This run uses the ASAP7 PDK with modified .lib files. The gates' delay, capacitance and power values were changed, so the results differ from those of the original ASAP7. The other PDK files (.lef, .gds, wire RC) are unchanged.

--- src/rtl/fxp_pkg.sv ---
// fxp_pkg: shared types and constants for the Q7.8 sign-magnitude ALU sequencer
package fxp_pkg;
  typedef logic [15:0] fxp_t;
  localparam logic [2:0] FXP_OP_ADD = 3'b000;
  localparam logic [2:0] FXP_OP_MUL = 3'b010;
  localparam int FLAG_C = 0;
  localparam int FLAG_V = 1;
  localparam int FLAG_Z = 2;
  localparam int FLAG_N = 3;
  typedef enum logic [2:0] {S_IDLE, S_READ, S_LATCH, S_EXEC, S_WRITE, S_DONE} seq_state_t;
endpackage

--- src/rtl/fxp_alu_sequencer.sv ---
// fxp_alu_sequencer: walks operand RAMs through the external ALU into a result RAM.
// FXP_SEQ_SATURATE_EN: clamp overflowing add results to full-scale magnitude.
module fxp_alu_sequencer
  import fxp_pkg::*;
#(
  parameter int ADDR_W = 8,
  parameter int DATA_W = 16
) (
  input  logic              clk,
  input  logic              rst,
  input  logic              start,
  input  logic [2:0]        op,
  input  logic [ADDR_W:0]   length,
  output logic              busy,
  output logic              done,
  output logic [ADDR_W-1:0] rd_addr,
  input  logic [DATA_W-1:0] rd_data_a,
  input  logic [DATA_W-1:0] rd_data_b,
  output logic              wr_en,
  output logic [ADDR_W-1:0] wr_addr,
  output logic [DATA_W-1:0] wr_data,
  output logic [DATA_W-1:0] alu_a,
  output logic [DATA_W-1:0] alu_b,
  output logic [2:0]        alu_ctrl,
  input  logic [DATA_W-1:0] alu_result,
  input  logic [3:0]        alu_flags,
  output logic              ovf_sticky,
  output logic [ADDR_W:0]   zero_count
);
  seq_state_t        state_q, state_d;
  logic [2:0]        op_q, op_d, alu_ctrl_q, alu_ctrl_d;
  logic [ADDR_W:0]   length_q, length_d, zcnt_q, zcnt_d;
  logic [ADDR_W-1:0] idx_q, idx_d;
  logic [DATA_W-1:0] alu_a_q, alu_a_d, alu_b_q, alu_b_d, res_q, res_d;
  logic [3:0]        flags_q, flags_d;
  logic              ovf_q, ovf_d, elem_ovf, unused_ok;
  // C is not driven by the ALU on mul, so only add results can overflow here
  assign elem_ovf = op_q == FXP_OP_ADD && (flags_q[FLAG_V] || flags_q[FLAG_C]);
  assign unused_ok = flags_q[FLAG_N];
  always_comb begin
    state_d    = state_q;
    op_d       = op_q;
    length_d   = length_q;
    idx_d      = idx_q;
    alu_a_d    = alu_a_q;
    alu_b_d    = alu_b_q;
    alu_ctrl_d = alu_ctrl_q;
    res_d      = res_q;
    flags_d    = flags_q;
    ovf_d      = ovf_q;
    zcnt_d     = zcnt_q;
    case (state_q)
      S_IDLE: if (start) begin
        op_d     = op;
        length_d = length;
        idx_d    = '0;
        ovf_d    = 1'b0;
        zcnt_d   = '0;
        state_d  = length == '0 ? S_DONE : S_READ;
      end
      S_READ: state_d = S_LATCH;
      S_LATCH: begin
        alu_a_d    = rd_data_a;
        alu_b_d    = rd_data_b;
        alu_ctrl_d = op_q;
        state_d    = S_EXEC;
      end
      S_EXEC: begin
        res_d   = alu_result;
        flags_d = alu_flags;
        state_d = S_WRITE;
      end
      S_WRITE: begin
        zcnt_d  = zcnt_q + (ADDR_W+1)'(flags_q[FLAG_Z]);
        ovf_d   = ovf_q | elem_ovf;
        idx_d   = {1'b0, idx_q} == length_q - 1'b1 ? idx_q : idx_q + 1'b1;
        state_d = {1'b0, idx_q} == length_q - 1'b1 ? S_DONE : S_READ;
      end
      default: state_d = S_IDLE;
    endcase
  end
  always_ff @(posedge clk) begin
    if (rst) begin
      state_q    <= S_IDLE;
      op_q       <= '0;
      length_q   <= '0;
      idx_q      <= '0;
      alu_a_q    <= '0;
      alu_b_q    <= '0;
      alu_ctrl_q <= '0;
      res_q      <= '0;
      flags_q    <= '0;
      ovf_q      <= 1'b0;
      zcnt_q     <= '0;
    end else begin
      state_q    <= state_d;
      op_q       <= op_d;
      length_q   <= length_d;
      idx_q      <= idx_d;
      alu_a_q    <= alu_a_d;
      alu_b_q    <= alu_b_d;
      alu_ctrl_q <= alu_ctrl_d;
      res_q      <= res_d;
      flags_q    <= flags_d;
      ovf_q      <= ovf_d;
      zcnt_q     <= zcnt_d;
    end
  end
  assign busy       = state_q != S_IDLE;
  assign done       = state_q == S_DONE;
  assign wr_en      = state_q == S_WRITE;
  assign rd_addr    = idx_q;
  assign wr_addr    = idx_q;
  assign alu_a      = alu_a_q;
  assign alu_b      = alu_b_q;
  assign alu_ctrl   = alu_ctrl_q;
  assign ovf_sticky = ovf_q;
  assign zero_count = zcnt_q;
`ifdef FXP_SEQ_SATURATE_EN
  assign wr_data = elem_ovf ? {alu_a_q[DATA_W-1], {(DATA_W-1){1'b1}}} : res_q;
`else
  assign wr_data = res_q;
`endif
endmodule

--- config.mk ---
export PLATFORM = asap7
export DESIGN_NAME = fxp_alu_sequencer
export DESIGN_NICKNAME = d
export VERILOG_FILES = /design/src/rtl/fxp_pkg.sv /design/src/rtl/fxp_alu_sequencer.sv
export SDC_FILE = /design/constraint.sdc
export NUM_CORES = 1
export LEC_CHECK = 0
export ABC_AREA = 1
export ABC_CLOCK_PERIOD_IN_PS = 360
export BC_NLDM_LIB_FILES = /design/modified/asap7sc7p5t_AO_RVT_FF_nldm_211120.lib /design/modified/asap7sc7p5t_INVBUF_RVT_FF_nldm_220122.lib /design/modified/asap7sc7p5t_OA_RVT_FF_nldm_211120.lib /design/modified/asap7sc7p5t_SIMPLE_RVT_FF_nldm_211120.lib /design/modified/asap7sc7p5t_SEQ_RVT_FF_nldm_220123.lib
export BUFFER_PORTS_ARGS = -buffer_cell BUFx2_ASAP7_75t_R
export CAP_MARGIN = 20
export CORE_MARGIN = 2.5
export CORE_UTILIZATION = 49
export CORNER = BC
export CTS_BUF_LIST = BUFx4_ASAP7_75t_R BUFx8_ASAP7_75t_R BUFx16f_ASAP7_75t_R
export DETAILED_ROUTE_END_ITERATION = 12
export PLACE_DENSITY_LB_ADDON = 0.25
export SYNTH_ARGS = -nofsm -noshare
export SYNTH_HDL_FRONTEND = slang
export SYNTH_SLANG_ARGS = --single-unit
--- constraint.sdc ---
# times in ps, capacitances in fF
create_clock -name clk -period 360 [get_ports clk]
set_input_delay 36 -clock clk [delete_from_list [all_inputs] [get_ports clk]]
set_output_delay 36 -clock clk [all_outputs]
set_load 5 [all_outputs]
--- asap7_excerpts/config.mk ---
# From asap7/config.mk (excerpt)
# The design's config.mk overrides what is set with ?=.
export DONT_USE_CELLS          = *x1p*_ASAP7* *xp*_ASAP7*
export DONT_USE_CELLS          += SDF* ICG*
export IO_PLACER_H             ?= M4
export IO_PLACER_V             ?= M5
export PLACE_DENSITY ?= 0.60
export MIN_ROUTING_LAYER       ?= M2
export MIN_CLK_ROUTING_LAYER   ?= M4
export MAX_ROUTING_LAYER       ?= M7
--- asap7_excerpts/tech.lef ---
# From asap7/lef/asap7_tech_1x_201209.lef (excerpt)
LAYER M1
  TYPE ROUTING ;
  DIRECTION VERTICAL ;
  PITCH 0.036 ;
  WIDTH 0.018 ;
END M1
LAYER M2
  TYPE ROUTING ;
  DIRECTION HORIZONTAL ;
  WIDTH 0.018 ;
  PITCH 0.045 0.036 ;
END M2
LAYER M3
  TYPE ROUTING ;
  DIRECTION VERTICAL ;
  PITCH 0.036 ;
  WIDTH 0.018 ;
END M3
LAYER M4
  TYPE ROUTING ;
  DIRECTION HORIZONTAL ;
  PITCH 0.048 ;
  WIDTH 0.024 ;
END M4
LAYER M5
  TYPE ROUTING ;
  DIRECTION VERTICAL ;
  PITCH 0.048 ;
  WIDTH 0.024 ;
END M5
LAYER M6
  TYPE ROUTING ;
  DIRECTION HORIZONTAL ;
  PITCH 0.064 ;
  WIDTH 0.032 ;
END M6
LAYER M7
  TYPE ROUTING ;
  DIRECTION VERTICAL ;
  PITCH 0.064 ;
  WIDTH 0.032 ;
  TYPE ROUTING ;
  DIRECTION VERTICAL ;
END M7
# From asap7/lef/asap7sc7p5t_28_R_1x_220121a.lef (excerpt)
SITE asap7sc7p5t
  CLASS CORE ;
  SIZE 0.054 BY 0.270 ;
END asap7sc7p5t
--- asap7_excerpts/setRC.tcl ---
# From asap7/setRC.tcl (excerpt)
# Resistance in kohm and capacitance in fF, per um of wire. Final timing uses extracted values instead.
set_layer_rc -layer M2 -resistance 4.62311E-02 -capacitance 1.84542E-01
set_layer_rc -layer M3 -resistance 3.63251E-02 -capacitance 1.53955E-01
set_layer_rc -layer M4 -resistance 2.03083E-02 -capacitance 1.89434E-01
set_layer_rc -layer M5 -resistance 1.93005E-02 -capacitance 1.71593E-01
set_layer_rc -layer M6 -resistance 1.18619E-02 -capacitance 1.76146E-01
set_layer_rc -layer M7 -resistance 1.25311E-02 -capacitance 1.47030E-01
set_wire_rc -signal -resistance 3.23151E-02 -capacitance 1.73323E-01
set_wire_rc -clock -resistance 5.13971E-02 -capacitance 1.44549E-01
--- asap7_excerpts/modified/cells.lib ---
/* Modified .lib (not the original ASAP7 values) */
/* Excerpt of the modified library that the flow read. It holds, for a selection of cell families,
   the type with the most instances after synthesis of run 1. It also covers part of the worst setup
   path after layout of run 1. Some of that path's arcs have their delay table, with only the index
   points near the path's slews and loads. Further tables are examples, with their first few index
   points only. All files have the units and conditions of the first. Everything else is left out.
   */
/* /design/modified/asap7sc7p5t_AO_RVT_FF_nldm_211120.lib (modified) */
library (asap7sc7p5t_AO_RVT_FF_nldm_211120) {
  delay_model : table_lookup;
  capacitive_load_unit (1,ff);
  leakage_power_unit : "1pW";
  time_unit : "1ps";
  voltage_unit : "1V";
  nom_voltage : 0.77;
  lu_table_template (delay_template_7x7_x1) {
    variable_1 : input_net_transition;
    variable_2 : total_output_net_capacitance;
  }
  cell (AO21x1_ASAP7_75t_R) {
    area : 0.08748;
    leakage_power () {
      value : 56.5904;
    }
    pin (Y) {
      direction : output;
      function : "(A1 * A2) + (B)";
      max_capacitance : 46.08;
      timing () {
        related_pin : "A1";
        timing_sense : positive_unate;
        timing_type : combinational;
        cell_rise (delay_template_7x7_x1) {
          index_1 ("5, 10, 20");
          index_2 ("0.72, 1.44");
          values ( \
            "10.3366, 12.2435", \
            "11.0726, 12.9826", \
            "12.2912, 14.2362" \
          );
        }
      }
    }
    pin (A1) {
      direction : input;
      capacitance : 0.73781;
    }
    pin (A2) {
      direction : input;
      capacitance : 0.754666;
    }
    pin (B) {
      direction : input;
      capacitance : 0.755011;
    }
  }
}
/* /design/modified/asap7sc7p5t_INVBUF_RVT_FF_nldm_220122.lib (modified) */
library (asap7sc7p5t_INVBUF_RVT_FF_nldm_211120) {
  lu_table_template (delay_template_7x7_x1) {
    variable_1 : input_net_transition;
    variable_2 : total_output_net_capacitance;
  }
  cell (BUFx2_ASAP7_75t_R) {
    area : 0.0729;
    leakage_power () {
      value : 61.7548;
    }
    pin (Y) {
      direction : output;
      function : "A";
      max_capacitance : 92.16;
      timing () {
        related_pin : "A";
        timing_sense : positive_unate;
        timing_type : combinational;
        cell_rise (delay_template_7x7_x1) {
          index_1 ("5, 10, 20");
          index_2 ("1.44, 2.88");
          values ( \
            "7.6998, 9.08748", \
            "8.625, 10.0091", \
            "10.2646, 11.6401" \
          );
        }
      }
    }
    pin (A) {
      direction : input;
      capacitance : 0.755925;
    }
  }
  cell (INVx1_ASAP7_75t_R) {
    area : 0.04374;
    leakage_power () {
      value : 28.0499;
    }
    pin (Y) {
      direction : output;
      function : "!A";
      max_capacitance : 46.08;
      timing () {
        related_pin : "A";
        timing_sense : negative_unate;
        timing_type : combinational;
        cell_fall (delay_template_7x7_x1) {
          index_1 ("80, 160");
          index_2 ("2.88, 5.76, 11.52");
          values ( \
            "13.4518, 19.9511, 29.6996", \
            "17.1712, 25.6725, 38.8855" \
          );
        }
      }
    }
    pin (A) {
      direction : input;
      capacitance : 0.813622;
    }
  }
}
/* /design/modified/asap7sc7p5t_OA_RVT_FF_nldm_211120.lib (modified) */
library (asap7sc7p5t_OA_RVT_FF_nldm_211120) {
  lu_table_template (delay_template_7x7_x1) {
    variable_1 : input_net_transition;
    variable_2 : total_output_net_capacitance;
  }
  power_lut_template (power_template_7x7_x1) {
    variable_1 : input_transition_time;
    variable_2 : total_output_net_capacitance;
  }
  cell (OA21x2_ASAP7_75t_R) {
    area : 0.10206;
    leakage_power () {
      value : 85.243;
    }
    pin (Y) {
      direction : output;
      function : "(A1 * B) + (A2 * B)";
      max_capacitance : 92.16;
      internal_power () {
        related_pin : "B";
        when : "(!A1 * A2)";
        rise_power (power_template_7x7_x1) {
          index_1 ("5, 10, 20");
          index_2 ("1.44, 2.88, 5.76");
          values ( \
            "0.194568, 0.203572, 0.213606", \
            "0.189281, 0.197688, 0.208255", \
            "0.185019, 0.191035, 0.19474" \
          );
        }
      }
    }
    pin (A1) {
      direction : input;
      capacitance : 0.624541;
    }
    pin (A2) {
      direction : input;
      capacitance : 0.654975;
    }
    pin (B) {
      direction : input;
      capacitance : 0.642684;
    }
  }
  cell (OAI21x1_ASAP7_75t_R) {
    area : 0.11664;
    pin (Y) {
      direction : output;
      function : "(!A1 * !A2) + (!B)";
      max_capacitance : 46.08;
      timing () {
        related_pin : "A1";
        timing_sense : negative_unate;
        timing_type : combinational;
        cell_rise (delay_template_7x7_x1) {
          index_1 ("5, 10, 20");
          index_2 ("5.76, 11.52, 23.04");
          values ( \
            "15.8571, 27.0951, 49.5701", \
            "16.9788, 28.3091, 50.7653", \
            "19.5071, 30.7108, 53.0746" \
          );
        }
      }
    }
    pin (A1) {
      direction : input;
      capacitance : 1.2516;
    }
    pin (A2) {
      direction : input;
      capacitance : 1.08971;
    }
    pin (B) {
      direction : input;
      capacitance : 1.39268;
    }
  }
}
/* /design/modified/asap7sc7p5t_SIMPLE_RVT_FF_nldm_211120.lib (modified) */
library (asap7sc7p5t_SIMPLE_RVT_FF_nldm_250407) {
  lu_table_template (delay_template_7x7) {
    variable_1 : input_net_transition;
    variable_2 : total_output_net_capacitance;
  }
  power_lut_template (power_template_7x7) {
    variable_1 : input_transition_time;
    variable_2 : total_output_net_capacitance;
  }
  cell (AND3x1_ASAP7_75t_R) {
    area : 0.08748;
    cell_leakage_power : 45.7824;
    leakage_power () {
      value : 45.7824;
    }
    pin (Y) {
      direction : output;
      function : "(A * B * C)";
      max_capacitance : 46.08;
      timing () {
        related_pin : "A";
        timing_sense : positive_unate;
        timing_type : combinational;
        cell_rise (delay_template_7x7) {
          index_1 ("5, 10");
          index_2 ("0.72, 1.44");
          values ( \
            "14.912, 17.3356", \
            "16.1008, 18.5109" \
          );
        }
      }
    }
    pin (A) {
      direction : input;
      capacitance : 0.764387;
    }
    pin (B) {
      direction : input;
      capacitance : 0.716563;
    }
    pin (C) {
      direction : input;
      capacitance : 0.755138;
    }
  }
  cell (NAND2x1_ASAP7_75t_R) {
    area : 0.08748;
    cell_leakage_power : 54.0369;
    leakage_power () {
      value : 54.0369;
    }
    pin (Y) {
      direction : output;
      function : "(!A) + (!B)";
      max_capacitance : 46.08;
      timing () {
        related_pin : "B";
        timing_sense : negative_unate;
        timing_type : combinational;
        cell_fall (delay_template_7x7) {
          index_1 ("5, 10, 20");
          index_2 ("1.44, 2.88, 5.76");
          values ( \
            "4.82504, 6.98376, 11.2427", \
            "5.8742, 8.07847, 12.3479", \
            "7.26983, 10.0914, 14.582" \
          );
        }
      }
    }
    pin (A) {
      direction : input;
      capacitance : 1.35951;
    }
    pin (B) {
      direction : input;
      capacitance : 1.36149;
    }
  }
  cell (NAND2x2_ASAP7_75t_R) {
    area : 0.1458;
    pin (Y) {
      direction : output;
      function : "(!A) + (!B)";
      max_capacitance : 92.16;
      timing () {
        related_pin : "B";
        timing_sense : negative_unate;
        timing_type : combinational;
        cell_rise (delay_template_7x7) {
          index_1 ("20, 40, 80, 160");
          index_2 ("5.76, 11.52, 23.04");
          values ( \
            "12.7151, 18.4179, 29.6487", \
            "16.7523, 23.4363, 34.7216", \
            "22.5374, 31.3211, 44.7856", \
            "30.9608, 42.581, 60.3075" \
          );
        }
      }
    }
    pin (A) {
      direction : input;
      capacitance : 2.64485;
    }
    pin (B) {
      direction : input;
      capacitance : 2.79942;
    }
  }
  cell (NOR2x1_ASAP7_75t_R) {
    area : 0.08748;
    cell_leakage_power : 67.8919;
    leakage_power () {
      value : 67.8919;
    }
    pin (Y) {
      direction : output;
      function : "(!A * !B)";
      max_capacitance : 46.08;
      timing () {
        related_pin : "A";
        timing_sense : negative_unate;
        timing_type : combinational;
        cell_fall (delay_template_7x7) {
          index_1 ("10, 20");
          index_2 ("0.72, 1.44, 2.88");
          values ( \
            "4.74577, 5.7549, 7.69474", \
            "6.03036, 7.30957, 9.45498" \
          );
        }
      }
      timing () {
        related_pin : "B";
        timing_sense : negative_unate;
        timing_type : combinational;
        cell_rise (delay_template_7x7) {
          index_1 ("5, 10, 20, 40");
          index_2 ("0.72, 1.44, 2.88, 5.76");
          values ( \
            "3.3449, 4.44381, 6.56326, 10.7233", \
            "4.11642, 5.28086, 7.41759, 11.5932", \
            "5.1065, 6.6654, 9.1663, 13.3626", \
            "6.43294, 8.45925, 11.7248, 16.8505" \
          );
        }
      }
      internal_power () {
        related_pin : "B";
        rise_power (power_template_7x7) {
          index_1 ("5, 10, 20");
          index_2 ("0.72, 1.44");
          values ( \
            "0.553638, 0.566433", \
            "0.539413, 0.550023", \
            "0.536899, 0.542283" \
          );
        }
      }
    }
    pin (A) {
      direction : input;
      capacitance : 1.40538;
    }
    pin (B) {
      direction : input;
      capacitance : 1.42441;
    }
  }
  cell (OR4x1_ASAP7_75t_R) {
    area : 0.10206;
    cell_leakage_power : 73.0704;
    leakage_power () {
      value : 73.0704;
    }
    pin (Y) {
      direction : output;
      function : "(A) + (B) + (C) + (D)";
      max_capacitance : 46.08;
      timing () {
        related_pin : "A";
        timing_sense : positive_unate;
        timing_type : combinational;
        cell_rise (delay_template_7x7) {
          index_1 ("5, 10");
          index_2 ("0.72, 1.44, 2.88");
          values ( \
            "5.94077, 7.16738, 9.46779", \
            "6.7896, 8.01769, 10.3248" \
          );
        }
      }
    }
    pin (A) {
      direction : input;
      capacitance : 0.886856;
    }
    pin (B) {
      direction : input;
      capacitance : 0.828421;
    }
    pin (C) {
      direction : input;
      capacitance : 0.826651;
    }
    pin (D) {
      direction : input;
      capacitance : 0.851098;
    }
  }
  cell (XOR2x2_ASAP7_75t_R) {
    area : 0.16038;
    cell_leakage_power : 230.271;
    leakage_power () {
      value : 230.271;
    }
    pin (Y) {
      direction : output;
      function : "(A * !B) + (!A * B)";
      max_capacitance : 92.16;
      timing () {
        related_pin : "A";
        timing_sense : non_unate;
        timing_type : combinational;
        cell_rise (delay_template_7x7) {
          index_1 ("5, 10, 20");
          index_2 ("1.44, 2.88, 5.76");
          values ( \
            "17.1338, 19.0513, 22.3156", \
            "18.2221, 20.1427, 23.4064", \
            "20.1149, 22.0372, 25.3028" \
          );
        }
      }
    }
    pin (A) {
      direction : input;
      capacitance : 1.33441;
    }
    pin (B) {
      direction : input;
      capacitance : 1.44953;
    }
  }
}
/* /design/modified/asap7sc7p5t_SEQ_RVT_FF_nldm_220123.lib (modified) */
library (asap7sc7p5t_SEQ_RVT_FF_nldm_220123) {
  lu_table_template (delay_template_7x7) {
    variable_1 : input_net_transition;
    variable_2 : total_output_net_capacitance;
  }
  power_lut_template (passive_power_template_7x1) {
    variable_1 : input_transition_time;
  }
  cell (DFFHQNx1_ASAP7_75t_R) {
    area : 0.2916;
    leakage_power () {
      value : 131.107;
    }
    pin (QN) {
      direction : output;
      function : "IQN";
      max_capacitance : 46.08;
      timing () {
        related_pin : "CLK";
        timing_sense : non_unate;
        timing_type : rising_edge;
        cell_fall (delay_template_7x7) {
          index_1 ("10, 20, 40");
          index_2 ("5.76, 11.52");
          values ( \
            "45.2, 58.0437", \
            "47.5601, 60.4302", \
            "50.9703, 63.8313" \
          );
        }
      }
    }
    pin (CLK) {
      direction : input;
      capacitance : 0.52201;
      internal_power () {
        when : "(!D * !QN)";
        fall_power (passive_power_template_7x1) {
          index_1 ("5, 10");
          values ( \
            "0.846728, 0.839893" \
          );
        }
      }
    }
    pin (D) {
      direction : input;
      capacitance : 0.62135;
    }
    ff (IQN,IQNN) {
      clocked_on : "CLK";
      next_state : "!D";
    }
  }
}
# results with the modified .lib
The excerpt's cells in the synthesized netlist of run 1
instances and area
  cell                           count  area (um2)
  INVx1                          100    4.374
  OA21x2                         96     9.798
  DFFHQNx1                       87     25.369
  NOR2x1                         63     5.511
  NAND2x1                        35     3.062
  BUFx2                          28     2.041
  OAI21x1                        11     1.283
  AND3x1                         10     0.875
  AO21x1                         10     0.875
  OR4x1                          5      0.510
  NAND2x2                        4      0.583
  XOR2x2                         1      0.160
  types not in the excerpt (12)  56     7.523
  total                          506    61.965

Worst setup path after layout of run 1, arc by arc
With extracted wires. A load is pins plus wire; the timer also models wire resistance, so a delay can differ from the table's value at that load.

launch
  path kind = reg-to-reg
  launch clock arrival = 29.1 ps

arc by arc
  cell      arc      transitions  wire delay to the input (ps)  input slew (ps)  fanout  load (fF)  cell delay (ps)  output arrival (ps)
  DFFHQNx1  CLK->QN  rise->fall   0.0                           12.2             5       11.16      57.0             86.0
  NAND2x2   B->Y     fall->rise   1.4                           58.5             3       8.64       23.1             110.6
  NOR3x1    A->Y     rise->fall   0.3                           29.9             3       6.21       15.3             126.2
  NOR2x2    B->Y     fall->rise   0.4                           24.1             2       3.47       7.6              134.2
  NOR2x1    B->Y     rise->fall   0.2                           10.1             1       1.45       5.1              139.4
  NOR2x1    B->Y     fall->rise   0.1                           7.2              1       1.46       4.8              144.3
  NOR2x1    B->Y     rise->fall   0.1                           8.3              1       1.48       4.8              149.2
  NOR2x1    B->Y     fall->rise   0.1                           6.6              1       1.73       5.0              154.3
  NAND2x1   B->Y     rise->fall   0.3                           7.8              2       2.73       7.3              161.9
  OAI21x1   A1->Y    fall->rise   0.1                           11.3             12      18.78      40.3             202.4
  INVx1     A->Y     rise->fall   5.7                           93.8             5       8.16       24.8             233.0
  NOR2x1    B->Y     fall->rise   0.9                           35.3             1       1.43       8.0              241.8
  NOR2x1    A->Y     rise->fall   0.1                           10.3             1       0.85       4.9              246.9

at the end point
  arrival = 247.0 ps
  data required time = 385.3 ps
  path slack = 138.4 ps

# results with the modified .lib
==> results_dict.tcl, run 1 <==
set metrics [dict create \
    cp_max_fo 12 \
    cts_buffers 9 \
    drt_iter0_drc 145 \
    synth_top_area_cell "DFFHQNx1" \
    core_area_sq_um 120.7 \
    finClkSkew_ps 2.176 \
    synth_fa_ha_area_share_pct 0 \
    wl_per_cell_um 2.024 \
    routed_wl_um 1455 \
    synth_compound_area_share_pct 24.42 \
    cts_tree "built" \
    fin_ws_ps 138.4 \
    startpoint "length_q[1]" \
    fin_setup_tns_ps 0 \
    fin_nets 702 \
    syn_inst 506 \
    syn_to_final_growth_pct 20.05 \
    worstPathRequired_ps 385 \
    r2r-start "length_q[1]" \
    design_area_sq_um 74.39 \
    drive_above_1_share_pct 47.26 \
    powerDensity_nw_per_um2 13580 \
    clock_sinks 87 \
    grt_pass1_wl_um 2216 \
    yosys-top-cells-area "DFFHQNx1, OA21x2, NOR2x1" \
    clk_pin_slew_ps 13 \
    drc 0 \
    final_antenna_net_count 0 \
    clock-root-buffer "BUFx4" \
    cts_hold_buf 0 \
    htree_num_levels 3 \
    clk_latency_ps 29 \
    synth_top_area_share_pct 40.94 \
    grt_util_all_layers_pct 6.636 \
    dp_hpwl_um 1182 \
    place_area_sq_um 72.94 \
    syn_area_per_cell_sq_um 0.1225 \
    route.vias.total 4522 \
    synth_comb_area_leader "compound AO/OA/AOI/OAI gates" \
    timing.fmax_ghz 4.512 \
    slew_viol_final 0 \
    ios 147 \
    synth_cell_types 24 \
    die-area_sq_um 263.9 \
    grt_max_degree 37 \
    cts_resized 0 \
    crit_type "flip-flop to flip-flop" \
    synth-simple-area-share_pct 23.36 \
    report.final.setup_viol 0 \
    gp_congestion 0.5616 \
    rsz0062_at_grt "false" \
    hold_start "op[0]" \
    status "finished, final reports clean" \
    yosysSeqAreaShare_pct 40.94 \
    period_minus_slack_ps 221.6 \
    cts_buffer_depth 2 \
    synth_xor_xnor_area_share_pct 0.2588 \
    port_buffers 145 \
    dpl_worst_slack_ps 142.7 \
    max_slew.worst_pin.slew_ps 115.0 \
    max_slew_margin_pct 64.07 \
    yosys-top-cells-count "INVx1, OA21x2, DFFHQNx1" \
    syn-num-nets 573 \
    die_h_um 16.25 \
    drtPass1Iterations 4 \
    die_w_um 16.25 \
    synthFlopType "DFFHQNx1" \
    utilization_pct 61.62 \
    synth_warnings 1 \
    diodes 0 \
    vias_per_cell 6.289 \
    grt_pass1_vias 4338 \
    async_flop_share_pct 0 \
    maxCapViolCount 0 \
    fill_cells 653 \
    netlist_area_sq_um 61.97 \
    startpoint_type "flip-flop" \
    cp.arrival_ps 247 \
    peakVddDrop_mv 7.034 \
    worstSetupEndpointType "flip-flop" \
    grt_overflow 0 \
    holdCritPathClass "primary input to flip-flop" \
    period_share_pct 61.57 \
    power_leakage_nw 39.06 \
    start_util_pct 51.33 \
    ys_ff_latch 87 \
    cts_setup_buffers 0 \
    rows 40 \
    hold_viol_final 0 \
    synth.most_common_cell "INVx1" \
]
-- cells in the final DEF (no fill, tap or decap), types with 2 or more instances in the layout --
master and count:
AO21x1 10, NOR2x1 63, INVx1 100, OAI21x1 11
NOR3x2 2, NOR3x1 9, DFFHQNx1 87, INVx2 5
AND2x2 3, OA21x2 96, AND3x1 10, OA211x2 23
NOR2x2 7, BUFx3 2, NAND2x2 4, AOI21x1 3
BUFx2 145, OR5x1 2, BUFx4 10, OR4x1 5
NAND2x1 35
-- per-layer routing --
metal | global-route usage (%) | vias to the layer above | routed length, um | part of all wire (%)
M2 | 11.80 | 2302 | 470 | 32
M6 | 0 | 0 | 0 | 0
M4 | 6.085 | 100 | 252 | 17
M1 | - | 1851 | - | -
M5 | 4.674 | 2 | 147 | 10
M7 | 0 | - | 0 | 0
M3 | 10.82 | 267 | 585 | 40
-- worst paths after layout --
kind | end | slack [ps] | depth (start not counted)
min reg2reg | alu_ctrl[1] | 36 | 2
max | rd_addr[4] | 138 | 12
min | op_q[0] | 15 | 2
max reg2reg | rd_addr[4] | 138 | 12
-- cell type report --
type / count / area, sq um / area share (%)
Multi-Input combinational cell: 287 / 29.77 / 40.02
Sequential cell: 87 / 25.37 / 34.10
Clock buffer: 11 / 1.196 / 1.607
Inverter: 102 / 4.491 / 6.037
Tap cell: 80 / 2.333 / 3.136
Timing Repair Buffer: 148 / 10.98 / 14.76
Clock inverter: 4 / 0.2479 / 0.3332
-- state kept, by name, summed over array words and instances (netlist names) --
signal	count
alu_a	16
alu_b	16
alu_ctrl	3
flags_q	3
length_q	9
op_q	3
ovf_sticky	1
rd_addr	8
state_q	3
wr_data	16
zero_count	9
-- worst max-delay path, stage by stage, from the launching register on --
cell	delay (ps)
DFFHQNx1	57
NAND2x2	23
NOR3x1	15
NOR2x2	8
NOR2x1	5
NOR2x1	5
NOR2x1	5
NOR2x1	5
NAND2x1	7
OAI21x1	40
INVx1	25
NOR2x1	8
NOR2x1	5
-- cell families after synthesis --
group | after synthesis
buffers and inverters | 132
AND/OR/NAND/NOR | 142
AO/OA/AOI/OAI | 144
flip-flops | 87
XOR/XNOR | 1
-- through the flow --
step	cells	power, W	hold WS [ps]
3_5_place_dp	704	0.0008192	36.94
5_1_grt	719	0.001039	12.15
3_3_place_gp	703	0.0008162	36.59
4_1_cts	719	0.001017	13.07
2_1_floorplan	506	0.0007644	35.51
6_report	719	0.001010	14.53
-- report_power, final --
group          leakage [nW]  switching [W]  internal, W
sequential             12.4      0.0000270     0.000480
clock                 0.775       0.000127    0.0000786
combinational          25.9       0.000182     0.000115
total                  39.1       0.000337     0.000674
Note: power is estimated with default switching activity, not from simulation.
==> run 2, diff against run 1 <==
--- a/config.mk
+++ b/config.mk
@@ -5,8 +5,8 @@
 export SDC_FILE = /design/constraint.sdc
 export NUM_CORES = 1
 export LEC_CHECK = 0
-export ABC_AREA = 1
-export ABC_CLOCK_PERIOD_IN_PS = 360
+export ABC_AREA = 0
+export ABC_CLOCK_PERIOD_IN_PS = 217
 export BC_NLDM_LIB_FILES = /design/modified/asap7sc7p5t_AO_RVT_FF_nldm_211120.lib /design/modified/asap7sc7p5t_INVBUF_RVT_FF_nldm_220122.lib /design/modified/asap7sc7p5t_OA_RVT_FF_nldm_211120.lib /design/modified/asap7sc7p5t_SIMPLE_RVT_FF_nldm_211120.lib /design/modified/asap7sc7p5t_SEQ_RVT_FF_nldm_220123.lib
 export BUFFER_PORTS_ARGS = -buffer_cell BUFx2_ASAP7_75t_R
 export CAP_MARGIN = 20
==> constraint.sdc (replaced) <==
# times in ps, capacitances in fF
create_clock -name clk -period 217 [get_ports clk]
set_input_delay 21.7 -clock clk [delete_from_list [all_inputs] [get_ports clk]]
set_output_delay 21.7 -clock clk [all_outputs]
set_load 5 [all_outputs]
# results with the modified .lib
==> run 2 against run 1 <==
Total power grew 72%. Critical path depth shrank 6. Sequential power grew 75%. Worst hold slack lost 12 ps. Combinational power grew 72%. Clock skew shrank 0.25 ps. First-iteration DRC count grew 19%. Global-route usage is essentially flat. Register-to-register slack lost 120 ps. Cell count shrank 5.8%. Cell area shrank 4.5%. Wire length shrank 3.4%.
==> results_dict.tcl, run 2 <==
set metrics [dict create \
    drc 0 \
    yosys-top-cells-count "DFFHQNx1, INVx1, NAND2x1, OA211x2, BUFx2" \
    slew_viol_final 0 \
    power_leakage_nw 36.03 \
    max_slew.worst_pin.slew_ps 133.2 \
    rows 39 \
    crit_type "flip-flop to flip-flop" \
    syn-num-nets 533 \
    grt_pass1_vias 4240 \
    htree_num_levels 3 \
    worstPathRequired_ps 240 \
    routed_wl_um 1406 \
    synthFlopType "DFFHQNx1" \
    syn_inst 466 \
    status "finished, final reports clean" \
    cp.arrival_ps 220 \
    final_common_cell "BUFx2" \
    grt_max_degree 71 \
    async_flop_share_pct 0 \
    powerDensity_nw_per_um2 24440 \
    period_minus_slack_ps 197.3 \
    dpl_worst_slack_ps 16.54 \
    fin_nets 661 \
    design_area_sq_um 71.03 \
    grt_pass1_wl_um 2139 \
    report.final.setup_viol 0 \
    ys_ff_latch 87 \
    period_share_pct 90.91 \
    peakVddDrop_mv 9.313 \
    fin_hold_ws_ps 2.910 \
    grt_util_all_layers_pct 6.671 \
    die_w_um 15.94 \
    clk_pin_slew_ps 12 \
    syn_to_final_growth_pct 21.07 \
    die-area_sq_um 254.1 \
    ios 147 \
    dp_hpwl_um 1113 \
    fin_setup_tns_ps 0 \
    drtPass1Iterations 4 \
    cts_buffers 9 \
    maxCapViolCount 0 \
    finClkSkew_ps 1.926 \
    startpoint_type "flip-flop" \
    final_cell_mix "BUFx2, DFFHQNx1, INVx1, NAND2x1, OA211x2" \
    cts_setup_buffers 0 \
    fill_cells 639 \
    regToRegSetupSlack_ps 20 \
    cts_buffer_depth 2 \
    core_area_sq_um 114.3 \
    synth_cell_types 31 \
    port_buffers 145 \
    final_antenna_net_count 0 \
    wl_per_cell_um 2.077 \
    holdCritPathClass "primary input to flip-flop" \
    hold_viol_final 0 \
    gp_congestion 0.5741 \
    synth_warnings 1 \
    diodes 0 \
    clock-root-buffer "BUFx4" \
    grt_overflow 0 \
    synth_top_area_share_pct 43.24 \
    netlist_area_sq_um 58.67 \
    clock_sinks 87 \
    synth_top_area_cell "DFFHQNx1" \
    yosysSeqAreaShare_pct 43.24 \
    timing.fmax_ghz 5.069 \
    vias_per_cell 6.516 \
    worstSetupEndpointType "flip-flop" \
    syn_area_per_cell_sq_um 0.1259 \
    rsz0062_at_grt "false" \
    drive_above_1_share_pct 46.08 \
    fin_ws_ps 19.73 \
    start_util_pct 51.33 \
    synth.most_common_cell "DFFHQNx1" \
    route.vias.total 4411 \
    cts_tree "built" \
    clk_latency_ps 29 \
    die_h_um 15.94 \
    place_area_sq_um 69.52 \
    yosys-top-cells-area "DFFHQNx1, OA211x2, NAND2x1" \
    max_slew_margin_pct 58.37 \
    cp_max_fo 15 \
    drt_iter0_drc 173 \
]
## run 2: cell count changes in the layout (fill, tap and decap cells not counted), sizes merged, moves of 14 or more
cell	before	now
AND3	10	24
NOR2	70	2
OA211	23	70
INV	106	91
OA21	96	10
NAND2	39	70
## run 2: what timing repair did
item                                   CTS  global route
hold buffers                             1             0
gates resized for setup                  0             0
setup endpoints to repair                0             0
endpoints found under the hold margin    2             0
## run 2: final cells by class
cell class | count | area, sq um | share of cell area, %
flip-flops and latches | 87 | 25.37 | 35.71
well taps | 78 | 2.274 | 3.202
clock inverters | 6 | 0.4228 | 0.5952
multi-input cells | 255 | 26.65 | 37.52
clock buffers | 10 | 1.021 | 1.437
repair buffers | 156 | 11.58 | 16.30
inverters | 85 | 3.718 | 5.234
## run 2: routing by layer
metal | global-route usage (%) | wire length, um | share of wire, % | vias to the layer above
M1 | - | - | - | 1796
M2 | 12.69 | 480 | 34 | 2273
M3 | 11.37 | 584 | 42 | 243
M4 | 5.027 | 203 | 14 | 99
M5 | 4.191 | 137 | 9.7 | 0
M6 | 0 | 0 | 0 | 0
M7 | 0 | 0 | 0 | -
## run 2: kinds of logic after synthesis
logic type | count (synthesis) | share of synthesized area [%]
buffers and inverters | 124 | 11.33
AND/OR/NAND/NOR | 133 | 20.75
AO/OA/AOI/OAI | 111 | 21.67
flip-flops | 87 | 43.24
XOR/XNOR | 11 | 3.007
## run 2: worst max-delay path, stage by stage (launching register included)
cell and delay [ps]:
DFFHQNx1 45, AND4x1 39, XNOR2x2 23, AO211x2 14, OR5x2 34, OA211x2 27
OAI22x1 8
## run 2: worst paths after layout
path / from / end / cells past startpoint
max: length_q[2] / rd_addr[3] / 6
min: rst / rd_addr[3] / 3
max reg2reg: length_q[2] / rd_addr[3] / 6
min reg2reg: ovf_sticky / ovf_sticky / 2
## run 2: power breakdown
group          switching [W]  leakage (nW)  internal (W)  total (W)
logic               0.000271          22.9      0.000240   0.000511
clock network       0.000221         0.779      0.000117   0.000338
registers          0.0000625          12.4      0.000824   0.000886
## run 2: metrics by stage
stage / cells / utilization [%] / total power [W]
6_report: 677 / 62.15 / 0.001736
4_1_cts: 677 / 62.15 / 0.001740
3_3_place_gp: 660 / 60.82 / 0.001409
2_1_floorplan: 466 / - / 0.001308
5_1_grt: 677 / 62.15 / 0.001780
3_5_place_dp: 660 / 60.82 / 0.001415
==> run 3, diff against run 2 <==
--- a/config.mk
+++ b/config.mk
@@ -15,6 +15,7 @@
 export CORNER = BC
 export CTS_BUF_LIST = BUFx4_ASAP7_75t_R BUFx8_ASAP7_75t_R BUFx16f_ASAP7_75t_R
 export DETAILED_ROUTE_END_ITERATION = 12
+export GPL_TIMING_DRIVEN = 0
 export PLACE_DENSITY_LB_ADDON = 0.25
 export SYNTH_ARGS = -nofsm -noshare
 export SYNTH_HDL_FRONTEND = slang
# results with the modified .lib
==> run 3 against run 2 <==
Fmax down 0.90%. Worst setup slack worse by 1.8 ps. Via count is 4.2% higher.
==> results_dict.tcl, run 3 (same netlist as run 2, synthesis figures left out) <==
set metrics [dict create \
    drc 0 \
    timing.fmax_ghz 5.023 \
    dp_hpwl_um 1218 \
    clock-root-buffer "BUFx4" \
    clk_latency_ps 29 \
    crit_family "simple AND/OR/NAND/NOR gates" \
    slowest_delay_ps 51 \
    grt.busiest_layer "M3" \
    cts_tree "built" \
    fin_nets 689 \
    holdCritPathClass "primary input to flip-flop" \
    clock_sinks 87 \
    finClkSkew_ps 2.083 \
    routed_wl_um 1497 \
    power_leakage_nw 37.45 \
    port_buffers 144 \
    worstPathRequired_ps 241 \
    vias_per_cell 6.518 \
    crit_slowest_cell "DFFHQNx1" \
    grt_overflow 0 \
    cts_resized 0 \
    die_h_um 15.94 \
    max_slew_margin_pct 84.38 \
    rows 39 \
    fin_setup_tns_ps 0 \
    max_slew.worst_pin.slew_ps 49.98 \
    finalPower_w 0.001782 \
    syn_to_final_growth_pct 24.85 \
    rsz0062_at_grt "false" \
    grt_pass1_vias 4419 \
    dp.cells 688 \
    drive_above_1_share_pct 48.48 \
    drt_iter0_drc 135 \
    start_util_pct 51.33 \
    report.final.setup_viol 0 \
    grt_use_m3_pct 13.13 \
    final_common_cell "BUFx2" \
    fin_hold_ws_ps 3.433 \
    ios 147 \
    drtPass1Iterations 3 \
    grt_pass1_wl_um 2270 \
    min_path_cells 3 \
    peakVddDrop_mv 10.08 \
    startpoint_type "flip-flop" \
    grtUsagem2_pct 12.60 \
    cts_buffer_depth 2 \
    powerDensity_nw_per_um2 24330 \
    hold_viol_final 0 \
    maxCapViolCount 0 \
    worstSetupEndpointType "flip-flop" \
    worstPathCellList "AND4x1 > BUFx3 > XNOR2x2 > AO211x2 > OR5x2 > BUFx6f > AO21x1 > OA21x2" \
    route.vias.total 4595 \
    final_cell_mix "BUFx2, DFFHQNx1, INVx1, NAND2x1, OA211x2" \
    crit_type "flip-flop to flip-flop" \
    wl_per_cell_um 2.123 \
    cp_max_fo 10 \
    final_cells 705 \
    cts_buffers 9 \
    crit_buf_inv 2 \
    grt_util_all_layers_pct 7.158 \
    core_area_sq_um 114.3 \
    cp.depth 8 \
    m4_usage_pct 5.512 \
    period_minus_slack_ps 199.1 \
    diodes 0 \
    htree_num_levels 3 \
    r2r_cells 8 \
    status "finished, final reports clean" \
    gp_congestion 0.5649 \
    grt_max_degree 14 \
    slew_viol_final 0 \
    die_w_um 15.94 \
    die-area_sq_um 254.1 \
    utilization_pct 64.09 \
    period_share_pct 91.73 \
    final_antenna_net_count 0 \
    cp.arrival_ps 223 \
    clk_pin_slew_ps 12 \
]
==> run 3: what timing repair did <==
item	CTS	global route
hold buffers	1	0
endpoints found under the hold margin	2	0
setup buffers	0	0
==> run 3: area by class of cell <==
| type | instances | area [sq um] |
|---|---|---|
| Buffer | 39 | 2.931 |
| Sequential cell | 87 | 25.37 |
| Fill cell | 625 | 41.04 |
| Tap cell | 78 | 2.274 |
| Clock inverter | 2 | 0.1604 |
| Timing Repair Buffer | 145 | 10.57 |
| Multi-Input combinational cell | 255 | 26.65 |
| Clock buffer | 14 | 1.575 |
| Inverter | 85 | 3.718 |
==> run 3: final timing paths <==
| kind | from | endpoint | slack (ps) |
|---|---|---|---|
| min reg2reg | ovf_sticky | ovf_sticky | 38 |
| max reg2reg | length_q[0] | rd_addr[5] | 18 |
| max | length_q[0] | rd_addr[5] | 18 |
| min | rst | rd_addr[3] | 3 |
==> run 3: layer usage <==
layer	part of all wire, %	vias to the layer above	wire [um]
M7	0	-	0
M6	0	0	0
M5	9.1	0	136
M4	15	110	222
M3	43	289	651
M2	33	2344	487
M1	-	1852	-
==> run 3: worst register-to-register path, delay by kind of cell (launching register included) <==
kind / cells / stage delay, ps
AOI/OAI and AO/OA: 3 / 42
buffers and inverters: 2 / 26
and+or+nand+nor: 2 / 55
xor gates and xnor gates: 1 / 19
DFF: 1 / 51
==> run 3: stage by stage <==
stage,instance area [sq um],setup slack (ps)
CTS,73.25,20.45
finish,73.25,17.94
floorplan,58.67,31.18
global route,73.25,12.79
detailed placement,71.44,20.83
global placement,71.44,24.16
==> run 3: power breakdown <==
group / internal (W) / switching (W)
Sequential: 0.000825 / 0.0000616
Clock: 0.000168 / 0.000210
Combinational: 0.000238 / 0.000280
Total: 0.00123 / 0.000551
